$ cat src/rtl/logic_unit_pkg.sv
// logic_unit_pkg
// Shared definitions for the logic_unit_pipe slice: operation encoding,
// flag bit positions and field widths.
package logic_unit_pkg;

  localparam int LU_OP_W   = 3;
  localparam int LU_FLAG_W = 3;

  // Bit positions inside out_flags.
  localparam int FLAG_ZERO = 0;
  localparam int FLAG_ONES = 1;
  localparam int FLAG_PAR  = 2;

  typedef enum logic [LU_OP_W-1:0] {
    OP_AND    = 3'd0,
    OP_OR     = 3'd1,
    OP_NOT_A  = 3'd2,
    OP_XOR    = 3'd3,
    OP_NAND   = 3'd4,
    OP_NOR    = 3'd5,
    OP_XNOR   = 3'd6,
    OP_PASS_B = 3'd7
  } lu_op_e;

endpackage

$ cat src/rtl/lu_pipe_reg.sv
// lu_pipe_reg
// Generic one-entry valid/ready pipeline register.
//
// Handshake: a transfer happens on a rising edge where valid && ready are
// both high. Ready never depends on the valid of the same interface, and a
// stalled entry (o_valid && !i_ready) keeps o_data stable until taken.
//
// Ports:
//   clk, rst      clock, asynchronous active-high reset
//   i_valid       upstream data valid
//   o_ready       this stage can take data this cycle
//   i_data        upstream payload (DATA_W bits)
//   o_valid       stage holds a valid entry
//   i_ready       downstream takes the entry this cycle
//   o_data        held payload (DATA_W bits)
module lu_pipe_reg #(
  parameter int DATA_W = 8
) (
  input  logic              clk,
  input  logic              rst,
  input  logic              i_valid,
  output logic              o_ready,
  input  logic [DATA_W-1:0] i_data,
  output logic              o_valid,
  input  logic              i_ready,
  output logic [DATA_W-1:0] o_data
);

  logic              r_valid;
  logic [DATA_W-1:0] r_data;
  logic              w_load;

  // Empty, or the current entry leaves this same edge.
  assign w_load  = !r_valid || i_ready;
  assign o_ready = w_load;
  assign o_valid = r_valid;
  assign o_data  = r_data;

  always_ff @(posedge clk or posedge rst) begin
    if (rst) begin
      r_valid <= 1'b0;
      r_data  <= '0;
    end else if (w_load) begin
      r_valid <= i_valid;
      // Payload only moves with a real transfer, so a bubble keeps old data.
      if (i_valid) begin
        r_data <= i_data;
      end
    end
  end

endmodule

$ cat src/rtl/logic_unit_pipe.sv
// logic_unit_pipe
// Two-stage pipelined bitwise logic unit. Stage 1 registers the selected
// operation result; stage 2 registers that result together with its zero,
// all-ones and parity flags. A saturating counter tracks completed output
// handshakes.
//
// Handshake: transfers occur on rising edges where valid && ready. in_ready
// is derived only from the stage valid bits and out_ready, never in_valid.
// While out_valid && !out_ready, out_result and out_flags hold.
//
// Ports:
//   clk, rst                  clock, asynchronous active-high reset
//   in_valid/in_ready         input handshake
//   in_a, in_b (WIDTH)        operands
//   in_op (3)                 operation select (lu_op_e)
//   out_valid/out_ready       output handshake
//   out_result (WIDTH)        result
//   out_flags (3)             {parity, all-ones, zero}
//   cnt_clr                   synchronous clear of txn_count (wins over count)
//   txn_count (CNT_W)         saturating count of output handshakes
module logic_unit_pipe
  import logic_unit_pkg::*;
#(
  parameter int WIDTH = 8,
  parameter int CNT_W = 16
) (
  input  logic               clk,
  input  logic               rst,
  input  logic               in_valid,
  output logic               in_ready,
  input  logic [WIDTH-1:0]   in_a,
  input  logic [WIDTH-1:0]   in_b,
  input  logic [LU_OP_W-1:0] in_op,
  output logic               out_valid,
  input  logic               out_ready,
  output logic [WIDTH-1:0]   out_result,
  output logic [LU_FLAG_W-1:0] out_flags,
  input  logic               cnt_clr,
  output logic [CNT_W-1:0]   txn_count
);

  localparam int S2_W = WIDTH + LU_FLAG_W;

  logic [WIDTH-1:0]     w_op_res;
  logic                 w_s1_valid;
  logic [WIDTH-1:0]     w_s1_data;
  logic                 w_s2_ready;
  logic [LU_FLAG_W-1:0] w_flags;
  logic [S2_W-1:0]      w_s2_in;
  logic [S2_W-1:0]      w_s2_data;
  logic                 w_out_hs;
  logic [CNT_W-1:0]     r_cnt;

  // Operation mux.
  always_comb begin
    w_op_res = '0;
    case (lu_op_e'(in_op))
      OP_AND:    w_op_res = in_a & in_b;
      OP_OR:     w_op_res = in_a | in_b;
      OP_NOT_A:  w_op_res = ~in_a;
      OP_XOR:    w_op_res = in_a ^ in_b;
      OP_NAND:   w_op_res = ~(in_a & in_b);
      OP_NOR:    w_op_res = ~(in_a | in_b);
      OP_XNOR:   w_op_res = ~(in_a ^ in_b);
      OP_PASS_B: w_op_res = in_b;
      default:   w_op_res = '0;
    endcase
  end

  lu_pipe_reg #(.DATA_W(WIDTH)) u_stage1 (
    .clk     (clk),
    .rst     (rst),
    .i_valid (in_valid),
    .o_ready (in_ready),
    .i_data  (w_op_res),
    .o_valid (w_s1_valid),
    .i_ready (w_s2_ready),
    .o_data  (w_s1_data)
  );

  // Flags are computed between the stages so they register alongside the
  // result they describe.
  always_comb begin
    w_flags            = '0;
    w_flags[FLAG_ZERO] = (w_s1_data == '0);
    w_flags[FLAG_ONES] = &w_s1_data;
    w_flags[FLAG_PAR]  = ^w_s1_data;
  end

  assign w_s2_in = {w_flags, w_s1_data};

  lu_pipe_reg #(.DATA_W(S2_W)) u_stage2 (
    .clk     (clk),
    .rst     (rst),
    .i_valid (w_s1_valid),
    .o_ready (w_s2_ready),
    .i_data  (w_s2_in),
    .o_valid (out_valid),
    .i_ready (out_ready),
    .o_data  (w_s2_data)
  );

  assign out_result = w_s2_data[WIDTH-1:0];
  assign out_flags  = w_s2_data[WIDTH +: LU_FLAG_W];

  assign w_out_hs = out_valid && out_ready;

  // Saturating transaction counter; clear takes priority over increment.
  always_ff @(posedge clk or posedge rst) begin
    if (rst) begin
      r_cnt <= '0;
    end else if (cnt_clr) begin
      r_cnt <= '0;
    end else if (w_out_hs && (r_cnt != {CNT_W{1'b1}})) begin
      r_cnt <= r_cnt + CNT_W'(1);
    end
  end

  assign txn_count = r_cnt;

endmodule

$ cat config.mk
export PLATFORM = ihp-sg13g2
export DESIGN_NAME = logic_unit_pipe
export DESIGN_NICKNAME = d
export VERILOG_FILES = /design/src/rtl/logic_unit_pkg.sv /design/src/rtl/lu_pipe_reg.sv /design/src/rtl/logic_unit_pipe.sv
export SDC_FILE = /design/constraint.sdc
export NUM_CORES = 1
export LEC_CHECK = 0
export ABC_AREA = 0
export BUFFER_PORTS_ARGS = -buffer_cell sg13g2_buf_2
export CORE_MARGIN = 24
export CORE_UTILIZATION = 40
export CTS_CLUSTER_DIAMETER = 120
export DETAILED_ROUTE_END_ITERATION = 12
export GPL_TIMING_DRIVEN = 0
export HOLD_SLACK_MARGIN = 0.08
export SYNTH_ARGS = -nofsm -noshare
export SYNTH_HDL_FRONTEND = slang
export SYNTH_HIERARCHICAL = 1
export SYNTH_SLANG_ARGS = --single-unit
export TNS_END_PERCENT = 5
$ cat constraint.sdc
create_clock -name clk -period 2.85 [get_ports clk]
set_input_delay 0.7125 -clock clk [delete_from_list [all_inputs] [get_ports clk]]
set_output_delay 0.7125 -clock clk [all_outputs]
set_load 0.01 [all_outputs]
Yosys cells after proc, flatten, opt, wreduce, memory -nomap -nowiden
Index checks and enable logic that the tools add are counted.
Widths: inputs -> output; s select.
{ "classes": {"addsub": 1, "eq_ne": 8, "n_mux": 3, "n_reduce_logical": 13, "bitwise": 7} }
{ "ops": {"columns": ["op", "n"], "rows": [
  ["$pmux 8 s8", 1],
  ["$mux 16", 2],
  ["$not 8->8", 4],
  ["$add 16x1->16 const B", 1],
  ["$ne 16x16->1 const B", 1],
  ["$eq 3x3->1 const B", 4],
  ["$and 8x8->8", 1],
  ["$logic_not 8->1", 1],
  ["$or 8x8->8", 1],
  ["$reduce_and 8->1", 1],
  ["$reduce_xor 8->1", 1],
  ["$xor 8x8->8", 1],
  ["$eq 3x2->1 const B", 2],
  ["$reduce_and 2->1", 2],
  ["$eq 3x1->1 const B", 1],
  ["$logic_not 3->1", 1],
  ["$logic_and 1x1->1", 2],
  ["$logic_not 1->1", 2],
  ["$logic_or 1x1->1", 2],
  ["$reduce_bool 2->1", 1]
]} }
{ "word_totals": {"in_bits": 24, "out_inout_bits": 29, "reg_bits": 37, "elab_cells": 37} }

Logic depth before layout (Yosys ltp)
Gate-level depths: netlist of the first run.
{ "depth": {"ltp_word": 4, "depth_mapped": 8, "mapped_depth_nobuf": 6} }

Cells and area by module
Netlist of the first run, hierarchy kept.
{ "modules_own_cells": {"columns": ["module", "cells_each", "seq_area_each_um2", "n_inst", "area_per_inst_um2"], "rows": [
  ["logic_unit_pipe", 209, 783.8, 1, 2779.4],
  ["lu_pipe_reg (u_stage2)", 28, 587.9, 1, 852.8],
  ["lu_pipe_reg (u_stage1)", 21, 440.9, 1, 626.0]
]} }

Worst setup path after synthesis of the first run
Ideal clock, no wire load.
{ "synth_timing": {"path_type": "input-to-output", "startpoint": "input port out_ready", "endpoint": "output port in_ready", "path_stages": 2, "setup_slack_ns": 1.186, "n_path_buf": 0, "arrival_ns": 0.952, "required_time_ns": 2.138, "cell_sequence": "nand2b_2 nand2b_2"} }
{ "synth_via": {"elab_chain_len": 2} }
{ "synth_rtl": {"columns": ["element", "line", "source"], "rows": [
  ["start, declared", "logic_unit_pipe.sv:35", "input logic out_ready,"],
  ["$logic_or 1x1->1 (2 in a row)", "lu_pipe_reg.sv:34", "assign w_load = !r_valid || i_ready;"],
  ["end, declared", "logic_unit_pipe.sv:30", "output logic in_ready,"]
]} }
Every way passes these cells.

Worst setup path in the final report of the first run
{ "layout_timing": {"startpoint": "input port out_ready", "endpoint": "output port in_ready"} }
{ "layout_via": {"elab_chain_len": 2} }
{ "layout_rtl": {"columns": ["element", "line", "source"], "rows": [
  ["$logic_or 1x1->1", "lu_pipe_reg.sv:34", null],
  ["net w_s2_ready", "logic_unit_pipe.sv:47", "logic w_s2_ready;"],
  ["$logic_or 1x1->1", "lu_pipe_reg.sv:34", null]
]} }
The timed path passes the listed nets, and every way through them passes these cells.

==> run summary, run 1 <==
========================================================================================
Run status                                                                  finished clean
Worst slew margin                                                                  88.9%
Sequence of cells on the critical path                                      buf_2 -> nand2b_2 -> nand2b_2 -> buf_2
Count of state elements after synthesis                                               37
Slowest cell delay on critical path                                               150 ps
Shortest period the worst path allows                                            1880 ps
Max Buffers Root-to-Sink                                                               2
Width of the die                                                                  151 µm
Most Crowded Layer GR                                                             Metal2
Hold violation count in the final report                                               0
Seq/Total Area, Yosys                                                              42.6%
Setup bufs post-CTS                                                                    0
P_leak                                                                            342 nW
WP data required                                                                 2140 ps
Global routing Metal2 resource utilization                                         13.5%
CTS H-Tree Depth                                                                       3
Number of core rows                                                                   26
Top_reg_cell synth                                                              dfrbpq_1
Num ports                                                                             53
Ys Warns                                                                               5
Growth of design area from synthesis to finish                                     16.7%
Vias in the first global route                                                     2,088
Gates resized, CTS repair                                                              0
Remaining routing DRC violations                                                       0
Final Setup Violations                                                                 0
Achievable clock frequency                                                       533 MHz
Worst hold margin                                                                 319 ps
Worst setup path startpoint                                                    out_ready
Count of unique library cells instantiated by Yosys                                   33
Total wire length after detailed routing                                         8710 µm
Crit. End Element                                                            output port
Setup slack of the worst register-to-register path                               1630 ps
Worst Max-Slew Pin Slew                                                           279 ps
CTS tree                                                                           built
Worst r2r dst                                                               txn_count[14]
Clk slew on worst S/H paths                                                        40 ps
Via count                                                                          2,031
Hold/Removal Path Class                                                     register to register
Number of hold buffers added after cts                                                 0
TritonCTS Buffers                                                                      9
Number of antenna violations at the first check in global routing                      0
Maximum capacitance violations                                                         0
Startpoint of the worst register-to-register path                           txn_count[1]
Synthesized Nets                                                                     282
TNS Setup                                                                           0 ps
Max-fanout violation count                                                             0
Wirelength per Cell                                                              26.0 µm
Worst-skew pair later-pin latency                                                 220 ps
Net count, final                                                                     358
Post-layout utilization of the core                                                49.2%
Number of search-and-repair iterations in the first detailed-routing pass              4
DR iter-0 viols                                                                      138
GR Util Metal3                                                                     8.77%
Cell Pwr Density                                                              263 nW/µm²
Critical path start-end classification                                      primary input to output port
Port buffer count                                                                     50
Sequential cell area                                                            1810 µm²
CP Max Fanout                                                                          3
Number of standard cells after synthesis                                             258
Worst R2R Path Depth                                                                   6
Area of the mapped netlist                                                      4260 µm²
Fraction of final layout cells with drive strength greater than 1                  20.9%
Worst Skew                                                                       5.76 ps
Number of vias per cell                                                             6.06
Metal4 Use GR                                                                         0%
CP max stage cell                                                               nand2b_2
Initial core utilization                                                           42.2%
Fin crit share                                                                     65.9%
Filler instances                                                                     612
Largest net degree at the start of global routing                                      9
Unrepaired setup endpoints after global routing                                    false
Critical path launch point type                                             primary input
Diode count                                                                            0
Final weighted congestion of routability-driven global placement                   0.488
Chip Height                                                                       151 µm
Total area of multi-input combinational cells                                   2280 µm²
DIE AREA                                                                      22,900 µm²
Max Slew Vio Count                                                                     0
Wire length of the first global-routing pass                                   13,600 µm
Worst setup slack after placement                                                 906 ps
Commonest cells after routing, fill and taps aside                          buf_2 (50), dfrbpq_1 (37), o21ai_1 (29)
Worst vdd ir                                                                     3.58 mV
Signal arrival time at the worst endpoint                                        1170 ps
Slack of the critical path                                                        972 ps
Clk sinks                                                                             37
Clock root buffer                                                                  buf_4
Core area                                                                     10,100 µm²
Total congestion overflow after global routing                                         0
Worst setup path endpoint                                                       in_ready
Residual antenna-violating net count after detailed routing                            0
Half-perimeter wire length after placement                                       6790 µm
Total power after layout                                                         1.31 mW
Global Route Usage Sum                                                             5.44%
Average cell area after synthesis                                               16.5 µm²
Number of tap instances                                                                0
Most common cell after layout, fill and taps aside                                 buf_2
========================================================================================
[layer usage]
| metal | vias up | routed length, µm |
|---|---|---|
| Metal4 | 0 | 86 |
| Metal1 | 1102 | - |
| Metal2 | 901 | 4710 |
| Metal5 | - | 0 |
| Metal3 | 28 | 3900 |
[worst min-delay path by stage]
| stage | from | endpoint | slack [ps] | cells past startpoint |
|---|---|---|---|---|
| 2_1_floorplan | u_stage1/o_valid | u_stage2/o_valid | 290 | 1 |
| 3_3_place_gp | txn_count[3] | txn_count[3] | 300 | 2 |
| 3_5_place_dp | u_stage2/o_data[6] | u_stage2/o_data[6] | 310 | 1 |
| 4_1_cts | u_stage2/o_data[5] | u_stage2/o_data[5] | 320 | 1 |
| 5_1_grt | u_stage2/o_data[4] | u_stage2/o_data[4] | 340 | 1 |
| 6_report | u_stage2/o_data[6] | u_stage2/o_data[6] | 320 | 1 |
[logic make-up after synthesis]
| family | after synthesis | synth area share (%) |
|---|---|---|
| buffers and inverters | 19 | 3.92 |
| muxes | 26 | 11.1 |
| AOI/OAI and AO/OA | 63 | 14.6 |
| DFF | 37 | 42.6 |
| xor gates and xnor gates | 16 | 5.45 |
| and+or+nand+nor | 97 | 22.3 |
[per-stage QoR]
step / area (µm²) / instances
final: 4970 / 335
after global routing: 4970 / 335
after CTS: 4970 / 335
after detailed placement: 4820 / 323
after global placement: 4710 / 308
after floorplan: 4260 / 258
[power by group]
part | total [mW] | switching, mW | internal (mW)
Sequential | 0.835 | 0.0404 | 0.794
Combinational | 0.241 | 0.108 | 0.134
Clock | 0.233 | 0.114 | 0.119
[sequential cells by signal, indices dropped and copies added, names as in the netlist]
signal and flops:
u_stage1/o_data 8, u_stage2/o_valid 1, u_stage2/o_data 11, txn_count 16
u_stage1/o_valid 1
[layout make-up]
class | count | area share, %
Clock buffer | 9 | 2.63
Timing Repair Buffer | 65 | 11.3
Sequential cell | 37 | 36.5
Inverter | 6 | 0.657
Multi-Input combinational cell | 202 | 45.9
Clock inverter | 3 | 0.329
Buffer | 13 | 2.70
[synth_stat cells, types with 5 or more instances]
master | count | share of area, %
a21o_1 | 9 | 2.7
a21oi_1 | 17 | 3.6
a22oi_1 | 7 | 1.8
and2_1 | 8 | 1.7
and4_1 | 5 | 1.7
buf_1 | 10 | 1.7
dfrbpq_1 | 37 | 43
inv_1 | 6 | 0.77
mux2_1 | 25 | 11
nand2_1 | 9 | 1.5
nand2b_1 | 7 | 1.5
nand3_1 | 6 | 1.3
nand3b_1 | 9 | 2.7
nand4_1 | 6 | 1.5
nor2_1 | 12 | 2.0
nor2b_1 | 11 | 2.3
nor3_1 | 6 | 1.3
o21ai_1 | 29 | 6.2
or2_1 | 7 | 1.5
xnor2_1 | 8 | 2.7
xor2_1 | 8 | 2.7
[worst max-delay path: cells and delay by family]
family | cells | cell delay [ps]
buffers and inverters | 2 | 170
and+or+nand+nor | 2 | 280
No activity file was read; power rests on OpenSTA's default activity.
==> inputs of run 2 (changes only) <==
--- a/config.mk
+++ b/config.mk
@@ -5,7 +5,7 @@
 export SDC_FILE = /design/constraint.sdc
 export NUM_CORES = 1
 export LEC_CHECK = 0
-export ABC_AREA = 0
+export ABC_AREA = 1
 export BUFFER_PORTS_ARGS = -buffer_cell sg13g2_buf_2
 export CORE_MARGIN = 24
 export CORE_UTILIZATION = 40
==> constraint.sdc (replaced) <==
create_clock -name clk -period 1.9 [get_ports clk]
set_input_delay 0.475 -clock clk [delete_from_list [all_inputs] [get_ports clk]]
set_output_delay 0.475 -clock clk [all_outputs]
set_load 0.01 [all_outputs]
==> run 2 against run 1 <==
Against the previous run: setup slack worse by 900 ps; largest power group unchanged; highest routed layer unchanged; sequential power increased by 50%; cell count is 34% higher; combinational power is 70% higher; clock skew is essentially flat; power is 54% higher; cell area increased by 8.1%; worst hold slack lost 32 ps.
==> run summary, run 2 <==
========================================================================================
Metal2 wire length                                                               5490 µm   +16%
Worst setup path startpoint                                                 txn_count[1]
Power share of the sequential group                                                62.0%   -1.8 points
Cell Pwr Density                                                              376 nW/µm²   +43%
Seq/Total Area, Yosys                                                              40.0%   -2.5 points
Run status                                                                  finished clean
Total congestion overflow after global routing                                         0   unchanged
Synthesized Nets                                                                     382   +35%
Metal4 Use GR                                                                    0.0764%   +0.076 points
Chip Height                                                                       154 µm   +2.1%
Max Slew Vio Count                                                                     0   unchanged
Switching pwr                                                                     462 µW   +76%
DR iter-0 viols                                                                      196   +42%
Slack of the critical path                                                       76.6 ps   -896 ps
Residual antenna-violating net count after detailed routing                            0   unchanged
Hold/Removal Path Class                                                     register to register
Total power after layout                                                         2.02 mW   +54%
Worst-skew pair later-pin latency                                                 220 ps   about the same
Crit. End Element                                                               register
Remaining routing DRC violations                                                       0   unchanged
P_leak                                                                            361 nW   +5.7%
Max reg flops                                                                         16   unchanged
Fraction of final layout cells with drive strength greater than 1                  22.5%   +1.6 points
Buffers and inverters on the worst path                                                2   unchanged
Clk slew on worst S/H paths                                                        40 ps   about the same
Top_reg_cell synth                                                              dfrbpq_1
Worst Skew                                                                       5.38 ps   -0.370 ps
Total wire length after detailed routing                                         9990 µm   +15%
Shortest period the worst path allows                                            1820 ps
Half-perimeter wire length after placement                                       7630 µm   +12%
Clock root buffer                                                                  buf_4
Number of tap instances                                                                0   unchanged
DIE AREA                                                                      23,800 µm²   +4.3%
Hold violation count in the final report                                               0   unchanged
Number of search-and-repair iterations in the first detailed-routing pass              4   unchanged
Signal arrival time at the worst endpoint                                        1920 ps   +750 ps
Internal Dissipation                                                             1.56 mW   +49%
Critical path launch point type                                                 register
Layout Cell Area excl Fill                                                      5370 µm²   +8.1%
Worst hold start                                                            u_stage2/o_data[10]
Synth area leader                                                               dfrbpq_1
Most common cell after layout, fill and taps aside                               nand2_1
Critical path start-end classification                                      register to register
Count of unique library cells instantiated by Yosys                                   23   -30%
Clk sinks                                                                             37   unchanged
Port buffer count                                                                     51   +2.0%
Ys Warns                                                                               5   unchanged
Leading cell type by number of instances after synthesis                         nand2_1
Metal3 routed wirelength                                                         4210 µm   +7.8%
Via count                                                                          2,587   +27%
Initial core utilization                                                           41.8%   -0.35 points
Startpoint of the worst register-to-register path                           txn_count[1]
Achievable clock frequency                                                       548 MHz
Max Buffers Root-to-Sink                                                               2   unchanged
Worst Max-Slew Pin Slew                                                           592 ps   +313 ps
Net count, final                                                                     472   +32%
Worst setup slack after placement                                                -249 ps   -1160 ps
CP max stage cell                                                               dfrbpq_2
Category of cells accounting for the largest share of critical-path delay   simple AND/OR/NAND/NOR gates
Average cell area after synthesis                                               12.7 µm²   -23%
Final Setup Violations                                                                 0   unchanged
CTS tree                                                                           built
CP Max Fanout                                                                          8   +5
Most frequent cells after synthesis                                         nand2_1 (80), inv_1 (43), nand3_1 (41)
Proportion of power drawn by combinational gates                                   20.2%   +1.8 points
Fin crit share                                                                     96.0%
TritonCTS Buffers                                                                      9   unchanged
GR Util Metal3                                                                     8.41%   -0.36 points
Part of the total power dissipated in the clock network                            17.8%   about the same
Fraction of synthesized cell area taken by the top area cell type                  40.0%   -2.5 points
Number of antenna violations at the first check in global routing                      0   unchanged
Width of the die                                                                  154 µm   +2.1%
WP data required                                                                 2000 ps   -140 ps
CTS H-Tree Depth                                                                       3   unchanged
Sequence of cells on the critical path                                      nand2_2 -> nor3_2 -> nand4_1 -> nor3_2 -> nand4_1 -> nor3_2 -> nand3_1 -> nand2_2 -> nand2_2 -> buf_4 -> buf_4 -> nand2_1 -> nand2_1
Global routing Metal2 resource utilization                                         14.9%   +1.4 points
Wire length of the first global-routing pass                                   15,600 µm   +15%
Wirelength per Cell                                                              22.2 µm   -14%
Commonest cells after routing, fill and taps aside                          nand2_1 (80), buf_2 (54), inv_1 (46)
Area of the mapped netlist                                                      4530 µm²   +6.3%
Number of vias per cell                                                             5.76   -5.0%
Slowest cell delay on critical path                                               220 ps   +70 ps
Worst vdd ir                                                                     5.71 mV   +59%
Core area                                                                     10,800 µm²   +7.2%
Largest net degree at the start of global routing                                      9   unchanged
Number of core rows                                                                   27   +3.8%
Worst slew margin                                                                  76.4%   -12 points
Num ports                                                                             53   unchanged
Most area-consuming cells after synthesis                                   dfrbpq_1 (40%), nand2_1 (13%), nand3_1 (8.2%), nand2_2 (6.0%), o21ai_1 (5.4%)
Number of standard cells after synthesis                                             358   +39%
Max-fanout violation count                                                             0   unchanged
Area of placed instances                                                        5110 µm²   +5.9%
Count of state elements after synthesis                                               37   unchanged
Maximum capacitance violations                                                         0   unchanged
Diode count                                                                            0   unchanged
Global Route Usage Sum                                                             5.66%   +0.22 points
Metal4 layer wire length in the routed design                                     289 µm   +240%
Growth of design area from synthesis to finish                                     18.6%
Most Crowded Layer GR                                                             Metal2
Final weighted congestion of routability-driven global placement                   0.509   +4.3%
Fraction of power spent switching nets                                             22.8%   +2.8 points
Worst hold margin                                                                 286 ps   -32.3 ps
Vias in the first global route                                                     2,450   +17%
========================================================================================
## run 2: changes by cell type after synthesis, moves of 7 or more
| cell | change |
|---|---|
| a21o_1 | -9 |
| nand3b_1 | -9 |
| and2_1 | -8 |
| mux2_1 | -25 |
| xor2_1 | -7 |
| nand3_1 | +35 |
| inv_1 | +37 |
| nand2_1 | +71 |
| nor2_1 | +19 |
| a21oi_1 | -9 |
| nand2_2 | +23 |
| nor3_1 | +9 |
| nor2b_1 | -10 |
## run 2: per-stage QoR
step / std cells / util (%) / TNS, ps
floorplan: 358 / - / 0
global placement: 409 / 46.1 / -311
detailed placement: 425 / 47.2 / -1830
CTS: 442 / 48.9 / 0
global route: 449 / 49.6 / -563
finish: 449 / 49.6 / 0
## run 2: tightest hold or removal path, cell delays in order (launching register included)
cell	delay [ps]
dfrbpq_1	190
nand2_2	40
nand2_2	30
## run 2: per-layer routing
metal / part of all wire [%] / vias to the layer above
Metal5: 0 / -
Metal4: 2.9 / 0
Metal3: 42 / 73
Metal2: 55 / 1131
Metal1: - / 1383
## run 2: repair_timing
item | 4_1_cts | 5_1_grt
pin swaps | 4 | 6
hold buffers | 0 | 0
endpoints found under the setup margin | 10 | 14
resized for setup | 3 | 5
setup buffers | 5 | 7
## run 2: power by group through the flow
stage               sequential (mW)  clock (mW)  combinational [mW]
CTS                            1.25       0.370               0.408
global placement               1.26           0               0.382
finish                         1.25       0.359               0.409
floorplan                      1.27           0               0.238
detailed placement             1.27           0               0.404
global route                   1.26       0.402               0.459
## run 2: logic make-up after synthesis
family                 after synthesis  synth area share [%]
XOR/XNOR                             3                 0.962
AND/OR/NAND/NOR                    218                  41.2
buffers and inverters               57                  8.89
AO/OA/AOI/OAI                       43                  8.93
flip-flops                          37                  40.0
## run 2: worst paths after layout
kind	end	slack, ps	cells after the start
worst max-delay path	txn_count[7]	80	13
worst min-delay path	u_stage2/o_data[10]	290	2
worst max register to register	txn_count[7]	80	13
worst min register to register	u_stage2/o_data[10]	290	2
max in group asynchronous	txn_count[13]	780	4
min in group asynchronous	u_stage1/o_valid	480	2
## run 2: cell type report
type | count | area [µm²]
Timing Repair Buffer | 79 | 691
Fill cell | 679 | 5460
Inverter | 44 | 241
Sequential cell | 37 | 1820
Clock buffer | 9 | 131
Multi-Input combinational cell | 264 | 2310
Clock inverter | 3 | 16.3
Buffer | 13 | 161
==> inputs of run 3 (changes only) <==
--- a/config.mk
+++ b/config.mk
@@ -13,6 +13,7 @@
 export DETAILED_ROUTE_END_ITERATION = 12
 export GPL_TIMING_DRIVEN = 0
 export HOLD_SLACK_MARGIN = 0.08
+export RECOVER_POWER = 50
 export SYNTH_ARGS = -nofsm -noshare
 export SYNTH_HDL_FRONTEND = slang
 export SYNTH_HIERARCHICAL = 1
==> run 3 against run 2 <==
Against the previous run: die area is the same; power shrank 0.66%; largest cell class unchanged; register-to-register slack is essentially flat; critical endpoint unchanged.
==> run summary, run 3 (synthesis results as in run 2) <==
========================================================================================
Run status                                                                  finished clean
Internal Dissipation                                                             1.55 mW   -0.86%
CP max stage cell                                                               dfrbpq_2
Critical path start-end classification                                      register to register
Worst hold margin                                                                 286 ps   -0.837 ps
Worst vdd ir                                                                     5.74 mV   +0.52%
Crit. End Element                                                               register
CP Max Fanout                                                                          8   unchanged
Number of core rows                                                                   27   unchanged
Sequence of cells on the critical path                                      nand2_2 -> nor3_2 -> nand4_1 -> nor3_2 -> nand4_1 -> nor3_2 -> nand3_1 -> nand2_2 -> nand2_2 -> buf_4 -> buf_4 -> nand2_1 -> nand2_1
Buffers and inverters on the worst path                                                2   unchanged
TritonCTS Buffers                                                                      9   unchanged
Residual antenna-violating net count after detailed routing                            0   unchanged
Half-perimeter wire length after placement                                       7630 µm   unchanged
Achievable clock frequency                                                       545 MHz   -0.67%
Worst R2R Path Depth                                                                  13   unchanged
Metal4 layer wire length in the routed design                                     267 µm   -7.6%
Largest net degree at the start of global routing                                      9   unchanged
Remaining routing DRC violations                                                       0   unchanged
Total area of multi-input combinational cells                                   2310 µm²   unchanged
Total congestion overflow after global routing                                         0   unchanged
Max Buffers Root-to-Sink                                                               2   unchanged
Switching pwr                                                                     462 µW   about the same
Fin crit share                                                                     96.6%   +0.64 points
Commonest cells after routing, fill and taps aside                          nand2_1 (80), buf_1 (48), inv_1 (46)
Net count, final                                                                     472   unchanged
Non-Filler Instances                                                                 449   unchanged
Final Setup Violations                                                                 0   unchanged
Metal2 wire length                                                               5500 µm   +0.13%
Growth of design area from synthesis to finish                                     17.9%
Maximum capacitance violations                                                         0   unchanged
Num ports                                                                             53   unchanged
Number of antenna violations at the first check in global routing                      0   unchanged
Global Route Usage Sum                                                             5.66%   unchanged
Via count                                                                          2,577   -0.39%
Power share of the sequential group                                                62.4%   +0.4 points
Post-layout utilization of the core                                                49.3%   -0.28 points
Core area                                                                     10,800 µm²   unchanged
Worst hold path cell count                                                             2   unchanged
Number of tap instances                                                                0   unchanged
WP data required                                                                 2000 ps   about the same
Shortest period the worst path allows                                            1840 ps   +12.2 ps
Worst Max-Slew Pin Slew                                                           594 ps   +1.93 ps
P_leak                                                                            361 nW   about the same
Hold/Removal Path Class                                                     register to register
Fraction of final layout cells with drive strength greater than 1                  18.7%   -3.8 points
Metal3 routed wirelength                                                         4220 µm   +0.26%
Total wire length after detailed routing                                         9990 µm   about the same
Clk sinks                                                                             37   unchanged
Number of vias per cell                                                             5.74   -0.39%
Wirelength per Cell                                                              22.2 µm   about the same
Initial core utilization                                                           41.8%   unchanged
Placed instance count                                                                425   unchanged
Max-fanout violation count                                                             0   unchanged
Category of cells accounting for the largest share of critical-path delay   simple AND/OR/NAND/NOR gates
Filler instances                                                                     686   +1.0%
Sequential cell area                                                            1820 µm²   unchanged
Max reg flops                                                                         16   unchanged
Signal arrival time at the worst endpoint                                        1930 ps   about the same
DIE AREA                                                                      23,800 µm²   unchanged
Number of hold buffers added after cts                                                 0   unchanged
Slowest cell delay on critical path                                               220 ps   about the same
Fraction of power spent switching nets                                             23.0%   +0.16 points
Max Slew Vio Count                                                                     0   unchanged
Wire length of the first global-routing pass                                   15,600 µm   unchanged
Crit. path cell count                                                                 13   unchanged
Worst Skew                                                                       6.11 ps   +0.726 ps
Most common cell after layout, fill and taps aside                               nand2_1
Critical path launch point type                                                 register
CTS tree                                                                           built
Part of the total power dissipated in the clock network                            17.9%   about the same
Worst slew margin                                                                  76.3%   -0.077 points
CTS H-Tree Depth                                                                       3   unchanged
Clock root buffer                                                                  buf_4
Chip Height                                                                       154 µm   unchanged
Worst-skew pair later-pin latency                                                 220 ps   about the same
Hold violation count in the final report                                               0   unchanged
Clk slew on worst S/H paths                                                        40 ps   about the same
Diode count                                                                            0   unchanged
Cell Pwr Density                                                              376 nW/µm²   about the same
Proportion of power drawn by combinational gates                                   19.7%   -0.5 points
DR iter-0 viols                                                                      175   -11%
Number of search-and-repair iterations in the first detailed-routing pass              4   unchanged
Width of the die                                                                  154 µm   unchanged
Final weighted congestion of routability-driven global placement                   0.509   unchanged
Port buffer count                                                                     51   unchanged
Vias in the first global route                                                     2,450   unchanged
========================================================================================
-- run 3: cell count changes in the layout (fill, tap and decap cells not counted) --
cell   before  now
buf_1      31   48
buf_2      54   37
-- run 3: worst min-delay path, delay by kind of cell, from the launching register on --
family           cells  cell delay [ps]
AND/OR/NAND/NOR      2               70
flip-flops           1              180
-- run 3: layer usage --
metal,global-route usage [%],share of wire (%),vias to the layer above
Metal3,8.41,42,63
Metal5,0,0,-
Metal1,-,-,1382
Metal4,0.0764,2.7,0
Metal2,14.9,55,1132
-- run 3: stage by stage --
step / power [mW] / setup slack [ps] / TNS, ps / area, µm²
floorplan: 1.51 / 272 / 0 / 4530
global placement: 1.65 / -37.8 / -311 / 4990
detailed placement: 1.67 / -249 / -1830 / 5110
CTS: 2.03 / 1.32 / 0 / 5300
global route: 2.11 / -83.2 / -563 / 5340
finish: 2.01 / 64.4 / 0 / 5340
-- run 3: what timing repair did --
item | CTS | global route
setup buffers | 5 | 7
resized for setup | 3 | 5
pin swaps | 4 | 6
setup endpoints to repair | 10 | 14
-- run 3: power groups by stage --
stage	combinational, mW	sequential (mW)	clock, mW
finish	0.395	1.25	0.359
floorplan	0.238	1.27	0
global route	0.448	1.26	0.402
global placement	0.382	1.26	0
detailed placement	0.404	1.27	0
CTS	0.408	1.25	0.370
-- run 3: layout make-up --
cell class | count | area share [%]
flip-flops and latches | 37 | 34.0
plain buffers | 13 | 3.02
clock inverters | 3 | 0.306
multi-input cells | 264 | 43.3
clock buffers | 9 | 2.45
inverters | 44 | 4.52
repair buffers | 79 | 12.4
-- run 3: path summary, 6_finish.rpt --
check | to | slack, ps | startpoint
hold / removal | u_stage2/o_data[10] | 290 | u_stage2/o_data[10]
hold reg to reg | u_stage2/o_data[10] | 290 | u_stage2/o_data[10]
min in group asynchronous | u_stage1/o_valid | 500 | rst
setup reg to reg | txn_count[7] | 60 | txn_count[0]
max in group asynchronous | txn_count[13] | 760 | rst
setup / recovery | txn_count[7] | 60 | txn_count[0]
